This run uses the IHP SG13G2 PDK with a modified .lib file. The gates' delay, capacitance and power values were changed, so the results differ from those of the original IHP SG13G2. The other PDK files (.lef, .gds, wire RC) are unchanged.

--- src/rtl/sobel_pkg.sv ---
// Shared constants for the streaming Sobel filter.
// Output modes, FSM state codes and kernel width helper.
package sobel_pkg;

  localparam int MODE_MAG = 0;
  localparam int MODE_GX  = 1;
  localparam int MODE_GY  = 2;
  localparam int MODE_THR = 3;

  localparam logic [1:0] FILL  = 2'd0;
  localparam logic [1:0] RUN   = 2'd1;
  localparam logic [1:0] FLUSH = 2'd2;

  function automatic int ksum_w(input int pw);
    return pw + 3;
  endfunction

endpackage

--- src/rtl/sobel_line_buffer.sv ---
// One image row of delay, advancing only on accepted pixels.
// Storage is never cleared; only the pointer resets.
module sobel_line_buffer
  import sobel_pkg::*;
#(
  parameter int PIX_W = 8,
  parameter int DEPTH = 100
) (
  input  logic             clk,
  input  logic             rst,
  input  logic             en,
  input  logic [PIX_W-1:0] din,
  output logic [PIX_W-1:0] dout
);

  localparam int AW = $clog2(DEPTH);

  logic [PIX_W-1:0] mem [DEPTH];
  logic [AW-1:0]    ptr;

  assign dout = mem[ptr];

  always_ff @(posedge clk) begin
    if (rst)
      ptr <= '0;
    else if (en)
      ptr <= (ptr == AW'(DEPTH - 1)) ? '0 : ptr + AW'(1);
  end

  always_ff @(posedge clk) begin
    if (en)
      mem[ptr] <= din;
  end

endmodule

--- src/rtl/sobel_stream.sv ---
// Streaming 3x3 Sobel filter, one result per input pixel.
// Window column = {row r-1, row r, row r+1} from two cascaded line buffers.
module sobel_stream
  import sobel_pkg::*;
#(
  parameter int PIX_W  = 8,
  parameter int IMG_W  = 100,
  parameter int IMG_H  = 100,
  parameter int OUT_W  = 32,
  parameter int MODE   = 0,
  parameter int THRESH = 128
) (
  input  logic                    clk,
  input  logic                    rst,
  input  logic                    s_valid,
  output logic                    s_ready,
  input  logic [PIX_W-1:0]        s_data,
  output logic                    m_valid,
  input  logic                    m_ready,
  output logic signed [OUT_W-1:0] m_data,
  output logic                    m_last
);

  localparam int KW = ksum_w(PIX_W);
  localparam int MW = KW + 1;
  localparam int CW = $clog2(IMG_W);
  localparam int RW = $clog2(IMG_H);

  function automatic logic signed [KW-1:0] ext(input logic [PIX_W-1:0] v);
    return $signed({3'b000, v});
  endfunction

  logic [1:0]       state;
  logic [CW-1:0]    in_c, out_c;
  logic [RW-1:0]    in_r, out_r;
  logic [PIX_W-1:0] lb0, lb1;
  logic [PIX_W-1:0] p [3][3];
  logic [PIX_W-1:0] w [3][3];

  logic accept, load, load_run, load_flush;
  logic in_last, in_fill_done, out_last, border;
  logic signed [KW-1:0]    gx, gy;
  logic [KW-1:0]           ax, ay;
  logic [MW-1:0]           mag;
  logic signed [OUT_W-1:0] res;

  always_comb begin
    s_ready = 1'b0;
    unique case (state)
      FILL:    s_ready = 1'b1;
      RUN:     s_ready = !m_valid || m_ready;
      default: s_ready = 1'b0;
    endcase
  end

  assign accept = s_valid && s_ready;

  sobel_line_buffer #(.PIX_W(PIX_W), .DEPTH(IMG_W)) u_lb0 (
    .clk(clk), .rst(rst), .en(accept), .din(s_data), .dout(lb0)
  );

  sobel_line_buffer #(.PIX_W(PIX_W), .DEPTH(IMG_W)) u_lb1 (
    .clk(clk), .rst(rst), .en(accept), .din(lb0), .dout(lb1)
  );

  // Window as it will look after this accept; results register on the same edge.
  always_comb begin
    for (int i = 0; i < 3; i++) begin
      w[i][0] = p[i][1];
      w[i][1] = p[i][2];
    end
    w[0][2] = lb1;
    w[1][2] = lb0;
    w[2][2] = s_data;
  end

  always_ff @(posedge clk) begin
    if (accept)
      p <= w;
  end

  assign gx = (ext(w[0][2]) + (ext(w[1][2]) <<< 1) + ext(w[2][2]))
            - (ext(w[0][0]) + (ext(w[1][0]) <<< 1) + ext(w[2][0]));
  assign gy = (ext(w[2][0]) + (ext(w[2][1]) <<< 1) + ext(w[2][2]))
            - (ext(w[0][0]) + (ext(w[0][1]) <<< 1) + ext(w[0][2]));

  assign ax  = gx[KW-1] ? KW'(-gx) : KW'(gx);
  assign ay  = gy[KW-1] ? KW'(-gy) : KW'(gy);
  assign mag = MW'(ax) + MW'(ay);

  assign border = (out_r == '0) || (out_r == RW'(IMG_H - 1))
               || (out_c == '0) || (out_c == CW'(IMG_W - 1));

  always_comb begin
    res = '0;
    if (!border) begin
      case (MODE)
        MODE_GX:  res = OUT_W'(gx);
        MODE_GY:  res = OUT_W'(gy);
        MODE_THR: res = (32'(mag) >= 32'(THRESH)) ? OUT_W'({PIX_W{1'b1}}) : '0;
        default:  res = OUT_W'(mag);
      endcase
    end
  end

  assign in_last      = (in_r == RW'(IMG_H - 1)) && (in_c == CW'(IMG_W - 1));
  assign in_fill_done = (in_r == RW'(1)) && (in_c == '0);
  assign out_last     = (out_r == RW'(IMG_H - 1)) && (out_c == CW'(IMG_W - 1));

  assign load_run   = accept && (state == RUN);
  assign load_flush = (state == FLUSH) && (!m_valid || m_ready)
                   && !(m_valid && m_last);
  assign load       = load_run || load_flush;

  always_ff @(posedge clk) begin
    if (rst) begin
      state   <= FILL;
      in_c    <= '0;
      in_r    <= '0;
      out_c   <= '0;
      out_r   <= '0;
      m_valid <= 1'b0;
      m_data  <= '0;
      m_last  <= 1'b0;
    end else begin
      if (accept) begin
        if (in_c == CW'(IMG_W - 1)) begin
          in_c <= '0;
          in_r <= (in_r == RW'(IMG_H - 1)) ? '0 : in_r + RW'(1);
        end else begin
          in_c <= in_c + CW'(1);
        end
      end
      if (load) begin
        m_valid <= 1'b1;
        m_data  <= load_flush ? '0 : res;
        m_last  <= out_last;
        if (out_c == CW'(IMG_W - 1)) begin
          out_c <= '0;
          out_r <= (out_r == RW'(IMG_H - 1)) ? '0 : out_r + RW'(1);
        end else begin
          out_c <= out_c + CW'(1);
        end
      end else if (m_ready) begin
        m_valid <= 1'b0;
        m_last  <= 1'b0;
      end
      unique case (state)
        FILL:    if (accept && in_fill_done) state <= RUN;
        RUN:     if (accept && in_last) state <= FLUSH;
        FLUSH:   if (m_valid && m_ready && m_last) state <= FILL;
        default: state <= FILL;
      endcase
    end
  end

endmodule

--- config.mk ---
export PLATFORM = ihp-sg13g2
export DESIGN_NAME = sobel_stream
export DESIGN_NICKNAME = d
export VERILOG_FILES = /design/src/rtl/sobel_pkg.sv /design/src/rtl/sobel_line_buffer.sv /design/src/rtl/sobel_stream.sv
export SDC_FILE = /design/constraint.sdc
export NUM_CORES = 2
export LEC_CHECK = 0
export ABC_AREA = 1
export ABC_CLOCK_PERIOD_IN_PS = 4100
export BUFFER_PORTS_ARGS = -buffer_cell sg13g2_buf_2
export CAP_MARGIN = 10
export CELL_PAD_IN_SITES_DETAIL_PLACEMENT = 1
export CELL_PAD_IN_SITES_GLOBAL_PLACEMENT = 1
export CORE_MARGIN = 20
export CORE_UTILIZATION = 47
export CTS_BUF_LIST = sg13g2_buf_8
export CTS_CLUSTER_SIZE = 8
export DETAILED_ROUTE_END_ITERATION = 7
export LIB_FILES = /design/modified/sg13g2_stdcell_typ_1p20V_25C.lib
export PLACE_DENSITY = 0.79
export SYNTH_ARGS = -nofsm -noshare
export SYNTH_HDL_FRONTEND = slang
export SYNTH_SLANG_ARGS = --single-unit
--- constraint.sdc ---
create_clock -name clk -period 4.1 [get_ports clk]
set_clock_uncertainty 0.2 [all_clocks]
set_input_delay 1.025 -clock clk [delete_from_list [all_inputs] [get_ports clk]]
set_output_delay 1.025 -clock clk [all_outputs]
set_load 0.01 [all_outputs]
--- ihp-sg13g2_excerpts/config.mk ---
# Excerpt of ihp-sg13g2/config.mk
# A value set with ?= is a default, which the design's own settings replace.
export DONT_USE_CELLS += \
sg13g2_lgcp_1 \
sg13g2_sighold \
sg13g2_slgcp_1 \
sg13g2_dfrbp_2
export MIN_ROUTING_LAYER    ?= Metal2
export MAX_ROUTING_LAYER    ?= Metal5
--- ihp-sg13g2_excerpts/tech.lef ---
# Excerpt of ihp-sg13g2/lef/sg13g2_tech.lef
LAYER Metal2
  TYPE ROUTING ;
  DIRECTION VERTICAL ;
  PITCH 0.48 ;
  WIDTH 0.20 ;
END Metal2
LAYER Metal3
  TYPE ROUTING ;
  DIRECTION HORIZONTAL ;
  PITCH 0.42 ;
  WIDTH 0.20 ;
END Metal3
LAYER Metal4
  TYPE ROUTING ;
  DIRECTION VERTICAL ;
  PITCH 0.48 ;
  WIDTH 0.20 ;
END Metal4
LAYER Metal5
  TYPE ROUTING ;
  DIRECTION HORIZONTAL ;
  PITCH 0.42 ;
  WIDTH 0.20 ;
END Metal5
# Excerpt of ihp-sg13g2/lef/sg13g2_stdcell.lef
SITE CoreSite
  CLASS CORE ;
  SIZE 0.48 BY 3.78 ;
END CoreSite
--- ihp-sg13g2_excerpts/setRC.tcl ---
# Excerpt of ihp-sg13g2/setRC.tcl
# Resistance in kohm and capacitance in pF, per um of wire. Final timing uses extracted values instead.
set_layer_rc -layer Metal2 -resistance 2.53519E-03 -capacitance 1.69121E-04
set_layer_rc -layer Metal3 -resistance 1.54329E-03 -capacitance 1.82832E-04
set_layer_rc -layer Metal4 -resistance 6.31424E-04 -capacitance 1.66454E-04
set_layer_rc -layer Metal5 -resistance 6.84051E-04 -capacitance 8.57431E-05
set_wire_rc -signal -resistance 2.07259E-03 -capacitance 1.73072E-04
set_wire_rc -clock -resistance 2.48603E-03 -capacitance 1.44812E-04
--- ihp-sg13g2_excerpts/modified/cells.lib ---
/* Modified .lib (not the original IHP SG13G2 values) */
/* An excerpt, not the whole library; the values are the modified ones that the flow read. It holds,
   for a selection of cell families, the type with the most instances after synthesis. It also
   covers part of the worst setup path after layout. Delay tables are given for some arcs of that
   path, cut to the rows and columns near its slews and loads. Of an arc's conditions, only those
   that set its delay on the path are kept. Further tables are examples, with their first few index
   points only. Other cells, attributes and tables are omitted. */
/* /design/modified/sg13g2_stdcell_typ_1p20V_25C.lib (modified) */
library (sg13g2_stdcell_typ_1p20V_25C) {
  delay_model : table_lookup;
  capacitive_load_unit (1,pf);
  leakage_power_unit : "1pW";
  time_unit : "1ns";
  voltage_unit : "1V";
  input_threshold_pct_fall : 50;
  input_threshold_pct_rise : 50;
  nom_voltage : 1.2;
  output_threshold_pct_fall : 50;
  output_threshold_pct_rise : 50;
  slew_lower_threshold_pct_fall : 20;
  slew_lower_threshold_pct_rise : 20;
  slew_upper_threshold_pct_fall : 80;
  slew_upper_threshold_pct_rise : 80;
  power_lut_template (POWER_7x7ds1) {
    variable_1 : input_transition_time;
    variable_2 : total_output_net_capacitance;
  }
  lu_table_template (TIMING_DELAY_7x7ds1) {
    variable_1 : input_net_transition;
    variable_2 : total_output_net_capacitance;
  }
  power_lut_template (passive_POWER_7x1ds1) {
    variable_1 : input_transition_time;
  }
  cell (sg13g2_a21oi_1) {
    area : 9.072;
    cell_leakage_power : 157.978;
    pin (Y) {
      direction : "output";
      function : "!((A1*A2)+B1)";
      internal_power () {
        related_pin : "B1";
        rise_power (POWER_7x7ds1) {
          index_1 ("0.0186, 0.0966");
          index_2 ("0.001, 0.0234, 0.039");
          values ( \
            "0.0025355, 0.00304138, 0.00299471", \
            "0.00246829, 0.00276001, 0.00281431" \
          );
        }
      }
    }
    pin (A1) {
      direction : "input";
      capacitance : 0.00322489;
    }
    pin (A2) {
      direction : "input";
      capacitance : 0.00326295;
    }
    pin (B1) {
      direction : "input";
      capacitance : 0.00307977;
    }
  }
  cell (sg13g2_a21oi_2) {
    area : 14.5152;
    pin (Y) {
      direction : "output";
      function : "!((A1*A2)+B1)";
      timing () {
        related_pin : "A1";
        timing_sense : negative_unate;
        timing_type : combinational;
        cell_rise (TIMING_DELAY_7x7ds1) {
          index_1 ("0.0186, 0.0966");
          index_2 ("0.001, 0.0468");
          values ( \
            "0.0345783, 0.144601", \
            "0.0545113, 0.170823" \
          );
        }
      }
    }
    pin (A1) {
      direction : "input";
      capacitance : 0.00621995;
    }
    pin (A2) {
      direction : "input";
      capacitance : 0.0065059;
    }
    pin (B1) {
      direction : "input";
      capacitance : 0.00603492;
    }
  }
  cell (sg13g2_and2_1) {
    area : 9.072;
    cell_leakage_power : 306.87;
    pin (X) {
      direction : "output";
      function : "(A*B)";
      timing () {
        related_pin : "A";
        timing_sense : positive_unate;
        timing_type : combinational;
        cell_rise (TIMING_DELAY_7x7ds1) {
          index_1 ("0.0186, 0.0966, 0.174");
          index_2 ("0.001, 0.0234, 0.039");
          values ( \
            "0.0503861, 0.102662, 0.135877", \
            "0.0748503, 0.127866, 0.161023", \
            "0.0909044, 0.144548, 0.177876" \
          );
        }
      }
    }
    pin (A) {
      direction : "input";
      capacitance : 0.00203405;
    }
    pin (B) {
      direction : "input";
      capacitance : 0.0020289;
    }
  }
  cell (sg13g2_buf_1) {
    area : 7.2576;
    cell_leakage_power : 143.412;
    pin (X) {
      direction : "output";
      function : "A";
    }
    pin (A) {
      direction : "input";
      capacitance : 0.00183335;
    }
  }
  cell (sg13g2_buf_16) {
    area : 45.36;
    pin (X) {
      direction : "output";
      function : "A";
      timing () {
        related_pin : "A";
        timing_sense : positive_unate;
        timing_type : combinational;
        cell_rise (TIMING_DELAY_7x7ds1) {
          index_1 ("0.0186, 0.0966, 0.174");
          index_2 ("0.001, 0.3744");
          values ( \
            "0.0531711, 0.123445", \
            "0.0889295, 0.160337", \
            "0.112125, 0.185448" \
          );
        }
      }
    }
    pin (A) {
      direction : "input";
      capacitance : 0.0138104;
    }
  }
  cell (sg13g2_dfrbpq_1) {
    area : 48.9888;
    cell_leakage_power : 735.143;
    pin (Q) {
      direction : "output";
      function : "IQ";
    }
    pin (CLK) {
      direction : "input";
      capacitance : 0.00227114;
      internal_power () {
        rise_power (passive_POWER_7x1ds1) {
          index_1 ("0.0186, 0.0966");
          values ( \
            "0.00894791, 0.00863501" \
          );
        }
      }
    }
    pin (D) {
      direction : "input";
      capacitance : 0.00116409;
    }
    pin (RESET_B) {
      direction : "input";
      capacitance : 0.00417106;
    }
    ff (IQ,IQN) {
      clear : "RESET_B'";
      clocked_on : "CLK";
      next_state : "D";
    }
  }
  cell (sg13g2_dfrbpq_2) {
    area : 50.8032;
    pin (Q) {
      direction : "output";
      function : "IQ";
      timing () {
        related_pin : "CLK";
        timing_sense : non_unate;
        timing_type : rising_edge;
        cell_fall (TIMING_DELAY_7x7ds1) {
          index_1 ("0.0186, 0.0966");
          index_2 ("0.0468, 0.078, 0.1296");
          values ( \
            "0.183335, 0.211382, 0.257283", \
            "0.213339, 0.241417, 0.28727" \
          );
        }
      }
    }
    pin (CLK) {
      direction : "input";
      capacitance : 0.00227883;
    }
    pin (D) {
      direction : "input";
      capacitance : 0.00116709;
    }
    pin (RESET_B) {
      direction : "input";
      capacitance : 0.00420719;
    }
    ff (IQ,IQN) {
      clear : "RESET_B'";
      clocked_on : "CLK";
      next_state : "D";
    }
  }
  cell (sg13g2_inv_1) {
    area : 5.4432;
    cell_leakage_power : 69.9336;
    pin (Y) {
      direction : "output";
      function : "!(A)";
      timing () {
        related_pin : "A";
        timing_sense : negative_unate;
        timing_type : combinational;
        cell_fall (TIMING_DELAY_7x7ds1) {
          index_1 ("0.0186, 0.0966, 0.174");
          index_2 ("0.001, 0.0234, 0.039");
          values ( \
            "0.0226675, 0.0822489, 0.121533", \
            "0.04524, 0.134349, 0.177249", \
            "0.0574638, 0.17316, 0.223636" \
          );
        }
      }
    }
    pin (A) {
      direction : "input";
      capacitance : 0.00275275;
    }
  }
  cell (sg13g2_mux2_1) {
    area : 18.144;
    cell_leakage_power : 354.728;
    pin (X) {
      direction : "output";
      function : "(!S*A0)+(S*A1)";
      timing () {
        related_pin : "A0";
        timing_sense : positive_unate;
        timing_type : combinational;
        cell_rise (TIMING_DELAY_7x7ds1) {
          index_1 ("0.0186, 0.0966, 0.174");
          index_2 ("0.001, 0.0234");
          values ( \
            "0.102647, 0.1944", \
            "0.148788, 0.240974", \
            "0.180187, 0.273533" \
          );
        }
      }
    }
    pin (A0) {
      direction : "input";
      capacitance : 0.0030308;
    }
    pin (A1) {
      direction : "input";
      capacitance : 0.00314422;
    }
    pin (S) {
      direction : "input";
      capacitance : 0.00550484;
    }
  }
  cell (sg13g2_nand2_1) {
    area : 7.2576;
    cell_leakage_power : 109.682;
    pin (Y) {
      direction : "output";
      function : "!(A*B)";
    }
    pin (A) {
      direction : "input";
      capacitance : 0.00308795;
    }
    pin (B) {
      direction : "input";
      capacitance : 0.00318659;
    }
  }
  cell (sg13g2_nand2b_1) {
    area : 9.072;
    pin (Y) {
      direction : "output";
      function : "!(!A_N*B)";
      timing () {
        related_pin : "B";
        timing_sense : negative_unate;
        timing_type : combinational;
        cell_fall (TIMING_DELAY_7x7ds1) {
          index_1 ("0.0966, 0.174, 0.3294");
          index_2 ("0.001, 0.0234");
          values ( \
            "0.0501587, 0.137732", \
            "0.0618492, 0.163041", \
            "0.0770861, 0.204811" \
          );
        }
      }
    }
    pin (A_N) {
      direction : "input";
      capacitance : 0.00239913;
    }
    pin (B) {
      direction : "input";
      capacitance : 0.00323715;
    }
  }
  cell (sg13g2_nor2_1) {
    area : 7.2576;
    cell_leakage_power : 106.142;
    pin (Y) {
      direction : "output";
      function : "!(A+B)";
    }
    pin (A) {
      direction : "input";
      capacitance : 0.0031319;
    }
    pin (B) {
      direction : "input";
      capacitance : 0.00300663;
    }
  }
  cell (sg13g2_nor3_2) {
    area : 16.3296;
    pin (Y) {
      direction : "output";
      function : "!(A+B+C)";
      timing () {
        related_pin : "B";
        timing_sense : negative_unate;
        timing_type : combinational;
        cell_fall (TIMING_DELAY_7x7ds1) {
          index_1 ("0.0966, 0.174, 0.3294");
          index_2 ("0.001, 0.0468");
          values ( \
            "0.0614945, 0.146054", \
            "0.0789921, 0.187567", \
            "0.102304, 0.250292" \
          );
        }
      }
    }
    pin (A) {
      direction : "input";
      capacitance : 0.00593248;
    }
    pin (B) {
      direction : "input";
      capacitance : 0.00592435;
    }
    pin (C) {
      direction : "input";
      capacitance : 0.00573901;
    }
  }
  cell (sg13g2_o21ai_1) {
    area : 9.072;
    cell_leakage_power : 220.354;
    pin (Y) {
      direction : "output";
      function : "!((A1+A2)*B1)";
      timing () {
        related_pin : "A2";
        timing_sense : negative_unate;
        timing_type : combinational;
        cell_rise (TIMING_DELAY_7x7ds1) {
          index_1 ("0.0186, 0.0966");
          index_2 ("0.0234, 0.039");
          values ( \
            "0.149291, 0.223378", \
            "0.173874, 0.248204" \
          );
        }
      }
      internal_power () {
        related_pin : "B1";
        rise_power (POWER_7x7ds1) {
          index_1 ("0.0186, 0.0966");
          index_2 ("0.001, 0.0234, 0.039");
          values ( \
            "0.00182971, 0.00238457, 0.00237633", \
            "0.00166401, 0.00212956, 0.00217166" \
          );
        }
      }
    }
    pin (A1) {
      direction : "input";
      capacitance : 0.00397843;
    }
    pin (A2) {
      direction : "input";
      capacitance : 0.00394191;
    }
    pin (B1) {
      direction : "input";
      capacitance : 0.00378736;
    }
  }
  cell (sg13g2_or2_1) {
    area : 9.072;
    cell_leakage_power : 144.768;
    pin (X) {
      direction : "output";
      function : "(A+B)";
      timing () {
        related_pin : "A";
        timing_sense : positive_unate;
        timing_type : combinational;
        cell_rise (TIMING_DELAY_7x7ds1) {
          index_1 ("0.0186, 0.0966, 0.174");
          index_2 ("0.001, 0.0234");
          values ( \
            "0.0687674, 0.149256", \
            "0.114107, 0.195234", \
            "0.143346, 0.225534" \
          );
        }
      }
    }
    pin (A) {
      direction : "input";
      capacitance : 0.0021725;
    }
    pin (B) {
      direction : "input";
      capacitance : 0.00202147;
    }
  }
  cell (sg13g2_tiehi) {
    area : 7.2576;
    cell_leakage_power : 110.906;
    pin (L_HI) {
      direction : "output";
      function : "1";
    }
  }
  cell (sg13g2_xnor2_1) {
    area : 14.5152;
    cell_leakage_power : 401.22;
    pin (Y) {
      direction : "output";
      function : "!(A^B)";
    }
    pin (A) {
      direction : "input";
      capacitance : 0.00545314;
    }
    pin (B) {
      direction : "input";
      capacitance : 0.00493566;
    }
  }
  cell (sg13g2_xor2_1) {
    area : 14.5152;
    pin (X) {
      direction : "output";
      function : "(A^B)";
      timing () {
        related_pin : "B";
        timing_sense : positive_unate;
        timing_type : combinational;
        when : "!A";
        cell_rise (TIMING_DELAY_7x7ds1) {
          index_1 ("0.0186, 0.0966");
          index_2 ("0.001, 0.0234, 0.039");
          values ( \
            "0.0935735, 0.254184, 0.365271", \
            "0.13272, 0.296045, 0.408074" \
          );
        }
      }
    }
    pin (A) {
      direction : "input";
      capacitance : 0.00557291;
    }
    pin (B) {
      direction : "input";
      capacitance : 0.00498154;
    }
  }
}
Results with the modified .lib:
; ---- The excerpt's cells in the synthesized netlist
[synth_cell_usage]
columns = lib_cell, n, area_um2
row1 = dfrbpq_1, 1718, 84162.8
row2 = o21ai_1, 1674, 15186.5
row3 = nand2_1, 1566, 11365.4
row4 = a21oi_1, 1347, 12220.0
row5 = nor2_1, 872, 6328.6
row6 = buf_1, 758, 5501.3
row7 = inv_1, 679, 3695.9
row8 = nand2b_1, 308, 2794.2
row9 = buf_16, 86, 3901.0
row10 = and2_1, 46, 417.3
row11 = xnor2_1, 40, 580.6
row12 = xor2_1, 29, 420.9
row13 = mux2_1, 9, 163.3
row14 = a21oi_2, 8, 116.1
row15 = or2_1, 7, 63.5
row16 = nor3_2, 3, 49.0
row17 = tiehi, 1, 7.3
row18 = other types (22), 1397, 16470.4
row19 = total, 10548, 163444.0

; ---- Cell delays on the worst setup path of the routed design
; Extracted parasitics: loads include the wires, and delays are computed at the effective capacitance, not at the whole load.
[layout_path_start]
kind = reg-to-reg
launch_clk_at_ns = 0.4664
[layout_arcs]
columns = lib_cell, arc, edge_in_out, wire_delay_in_ns, input_transition_ns, fanout, load_cap_pF, arc_delay_ns
row1 = dfrbpq_2, CLK->Q, rise->fall, 0.0000, 0.0291, 4, 0.0780, 0.2141
row2 = inv_8, A->Y, fall->rise, 0.0023, 0.1016, 7, 0.1021, 0.0939
row3 = buf_16, A->X, rise->rise, 0.0030, 0.0837, 7, 0.0665, 0.0949
row4 = buf_4, A->X, rise->rise, 0.0026, 0.0307, 8, 0.0436, 0.1063
row5 = buf_4, A->X, rise->rise, 0.0005, 0.0555, 5, 0.0285, 0.1074
row6 = nand2_1, A->Y, rise->fall, 0.0002, 0.0426, 1, 0.0054, 0.0464
row7 = a221oi_1, A1->Y, fall->rise, 0.0000, 0.0369, 1, 0.0073, 0.1374
row8 = nor3_2, B->Y, rise->fall, 0.0001, 0.1262, 1, 0.0044, 0.0752
row9 = o21ai_1, A2->Y, fall->rise, 0.0000, 0.0456, 1, 0.0351, 0.2124
row10 = nand3_1, A->Y, rise->fall, 0.0018, 0.2531, 1, 0.0088, 0.1324
row11 = nand3_1, A->Y, fall->rise, 0.0001, 0.1046, 1, 0.0222, 0.1072
row12 = nand2_2, A->Y, rise->fall, 0.0008, 0.1042, 2, 0.0300, 0.1042
row13 = (+13 left out), --, --, --, --, --, --, --
row14 = buf_1, A->X, rise->rise, 0.0000, 0.0206, 1, 0.0062, 0.0626
row15 = buf_1, A->X, rise->rise, 0.0001, 0.0327, 1, 0.0035, 0.0599
row16 = buf_1, A->X, rise->rise, 0.0000, 0.0233, 1, 0.0038, 0.0568
row17 = buf_1, A->X, rise->rise, 0.0000, 0.0240, 1, 0.0075, 0.0674
row18 = xor2_1, B->X, rise->rise, 0.0001, 0.0374, 1, 0.0124, 0.1853
row19 = xnor2_1, A->Y, rise->rise, 0.0002, 0.1589, 2, 0.0149, 0.2324
row20 = nand2b_1, B->Y, rise->fall, 0.0003, 0.1954, 2, 0.0076, 0.0948
row21 = nand2_1, B->Y, fall->rise, 0.0000, 0.0611, 2, 0.0114, 0.0611
row22 = inv_1, A->Y, rise->fall, 0.0001, 0.0525, 1, 0.0060, 0.0487
row23 = nand2_1, B->Y, fall->rise, 0.0001, 0.0344, 1, 0.0071, 0.0410
row24 = nand3_1, B->Y, rise->fall, 0.0001, 0.0355, 1, 0.0081, 0.0840
row25 = a21oi_2, A1->Y, fall->rise, 0.0001, 0.0819, 1, 0.0043, 0.0591
[layout_capture]
arrival_time_ns = 4.5124
required_ns = 4.2783
slack_ns = -0.2342

Results with the modified .lib:
==> results.toml <==
[status]
status = "finished with violations"
violations = "max-fanout violations, negative setup slack"

[sta]
setup_viol = 8
period_minus_slack_ns = 4.33
rsz0062_at_grt = "true"
slew_viol_final = 0
tns_ns = -1.27
postLayoutSetupSlackWorst_ns = -0.234
slew_headroom_pct = 54.8
worst_pin_slew_ns = 1.13
fanout_violations = 1
fmax_mhz = 231
hold_viol = 0
finalCritPeriodShare_pct = 106

[finish]
fillerInstances = 24380
nets = 13367
drive_gt1_share_pct = 7.05
syn2layout_area_growth_pct = 12.7
num_antenna_cells = 0

[routing]
drc = 0
via_per_inst = 5.99
drt_iter0_drc = 4345
wl_um = 397000
final_antenna_net_count = 0
dr.pass1.iters = 5
post_drt_wl_per_cell_um = 29.7
num_vias = 80075

[place]
dp_slack_ns = -0.426
io_buffer_count = 24
place_congestion = 0.496
dp_hpwl_um = 305000

[die]
num_io_pins = 47
rows = 155
die_y_um = 630
n_tap_cell = 0
die_x_um = 630
dieArea_mm2 = 0.397
core_mm2 = 0.345
start_util_pct = 47.3

[power]
comb_power_share_pct = 28.9
p_leak_nw = 17100
p_int_mw = 26.0
p_per_area_mw_per_mm2 = 200
p_sw_mw = 10.8
clock_power_share_pct = 19.7
swShare_pct = 29.3
power_frac_seq_pct = 51.4
vdd_drop_max_mv = 25.5

[global_routing]
grt_busiest_layer = "Metal2"
grt_use_metal4_pct = 0.890
grt_usage_pct = 12.4
grt_max_degree = 17
grt_pass1_wl_um = 597000
antenna_found_initial = 2
grt-ovfl-total = 0
use_metal3_pct = 18.5
grt_pass1_vias = 81868
metal2_usage_pct = 31.6

[run]
cap_viol_max_count = 0

[worst_hold_path]
hold_path.class = "register to register"

[synthesis]
yosysTopAreaCell = "dfrbpq_1"
ys.flop_type = "dfrbpq_1"
ys_seq_elements = 1718
netlist.area_leader.share_pct = 51.5
synth_cell_types = 39
yosys_warnings = 1
synth_area_leaders = "dfrbpq_1 (51%), o21ai_1 (9.3%), a21oi_1 (7.5%), nand2_1 (7.0%), nand3_1 (4.5%)"
synth_seq_area_share_pct = 51.5
syn-cell-area_mm2 = 0.163
syn-instance-count = 10548
synth_area_per_cell_um2 = 15.5

[cts]
tritoncts = "built"
cts_buffer_depth = 4
cts-buffers-inserted = 265
hold_buffers = 0
cts_sinks = 1718
clk-insertion-delay-late_ns = 0.48
clk_pin_slew_ns = 0.03
htree_levels = 5
ctsRootBufferMaster = "buf_8"

[setup_path]
end_kind = "register"
required_ns = 4.28
path_class = "register to register"
reg2reg_depth = 36
cp_max_fo = 8
critPathTopFamily = "XOR/XNOR gates"
rr_endpoint = "m_data[9]"
cpPeakStageDelay_ns = 0.23
crit_top_cell = "buf_1"
critical_path_buf_inv_count = 14
r2r_slack_ns = -0.23
crit_path_start_kind = "register"
path_depth = 36
crit_end = "m_data[9]"
crit_slowest_cell = "xnor2_1"
arrival_ns = 4.51
worst register-to-register path: cells and delay by family (launching register included):
| kind | cells | stage delay, ns |
|---|---|---|
| xor+xnor | 7 | 1.35 |
| buf+inv | 14 | 1.11 |
| flops | 1 | 0.21 |
| compound gates | 4 | 0.55 |
| simple gates | 11 | 0.83 |
power groups by stage:
stage,Clock [mW],Combinational [mW],Sequential (mW)
after CTS,7.29,9.49,18.9
after global routing,7.89,11.8,18.9
after detailed placement,0,9.20,19.1
after global placement,0,8.82,19.1
final,7.26,10.6,18.9
after floorplan,0,6.34,19.0
kinds of logic (layout without fill, tap and decap cells):
logic type	after synthesis	after routing	share of synthesized area [%]
AND/OR/NAND/NOR	3793	3793	18.5
AO/OA/AOI/OAI	3127	3127	17.6
buffers and inverters	1830	2911	11.7
flip-flops	1718	1718	51.5
XOR/XNOR	69	69	0.613
multiplexers	9	9	0.0999
other	2	1740	0.00888
layout make-up:
| cell class | instances | area (µm²) | area share, % |
|---|---|---|---|
| Clock buffer | 273 | 6440 | 3.49 |
| Clock inverter | 6 | 39.9 | 0.0217 |
| Inverter | 692 | 3860 | 2.10 |
| Multi-Input combinational cell | 6998 | 60500 | 32.8 |
| Sequential cell | 1718 | 84200 | 45.7 |
| Tie cell | 1740 | 12600 | 6.85 |
| Timing Repair Buffer | 1940 | 16600 | 9.03 |
placed cells by master (no fill, tap or decap), types with 62 or more instances in the layout:
cell and instances:
a21o_1 62, a21oi_1 1329, buf_1 1426, buf_2 380, buf_4 69, buf_8 324
dfrbpq_1 1712, inv_1 677, nand2_1 1541, nand2_2 80, nand2b_1 308, nand3_1 810
nor2_1 869, o21ai_1 1674, tiehi 1718
synth_stat cells, drive strengths merged (8+ instances only):
cell type  number
buf          1138
inv           692
or2             8
o21ai        1674
nand2        1621
a21o           62
nor2          872
a21oi        1355
a221oi         16
nor3           56
mux2            9
nor4            9
dfrbpq       1718
xnor2          40
nand3b         32
nor2b          14
and2           47
xor2           29
nand3         810
a22oi          20
nand2b        312
metal layers:
metal | routed length (µm) | up-vias
Metal1 | - | 39926
Metal2 | 215000 | 38037
Metal3 | 162000 | 2093
Metal4 | 20100 | 19
Metal5 | 211 | -
metrics by stage:
step                      cell area (µm²)  utilization [%]  power, mW  hold WS, ns  cells
final                              184000             53.4       36.8       0.0223  13367
after global routing               184000             53.4       38.6       0.0334  13367
after CTS                          183000             52.9       35.7       0.0235  13307
after detailed placement           175000             50.6       28.3       0.0159  12962
after global placement             175000             50.6       27.9       0.0131  12961
after floorplan                    176000                -       25.3      0.00650  12286
repair_timing:
item	in CTS	in global routing
resized for setup	193	195
endpoints found under the setup margin	8	10
pin swaps	66	122
setup buffers	69	68
hold endpoints to repair	0	0
registers in the layout, indices dropped and copies added (netlist names), named ones only:
| name | flops |
|---|---|
| out_c | 7 |
| u_lb1.ptr | 7 |
| in_r | 7 |
| u_lb0.mem | 800 |
| m_last | 1 |
| m_valid | 1 |
| state | 2 |
| out_r | 7 |
| u_lb0.ptr | 7 |
| u_lb1.mem | 800 |
| p | 48 |
| m_data | 10 |
| in_c | 7 |
how the worst min path moves through the flow:
stage / from / to / depth (start not counted)
after floorplan: u_lb0.mem[0][2] / u_lb0.mem[0][2] / 2
after global placement: u_lb0.mem[68][2] / u_lb0.mem[68][2] / 2
after detailed placement: u_lb0.mem[55][2] / u_lb0.mem[55][2] / 2
after CTS: u_lb0.mem[51][2] / u_lb0.mem[51][2] / 2
after global routing: u_lb0.mem[54][6] / u_lb0.mem[54][6] / 2
final: u_lb0.mem[10][3] / u_lb0.mem[10][3] / 2
(Power assumes the default switching activity.)
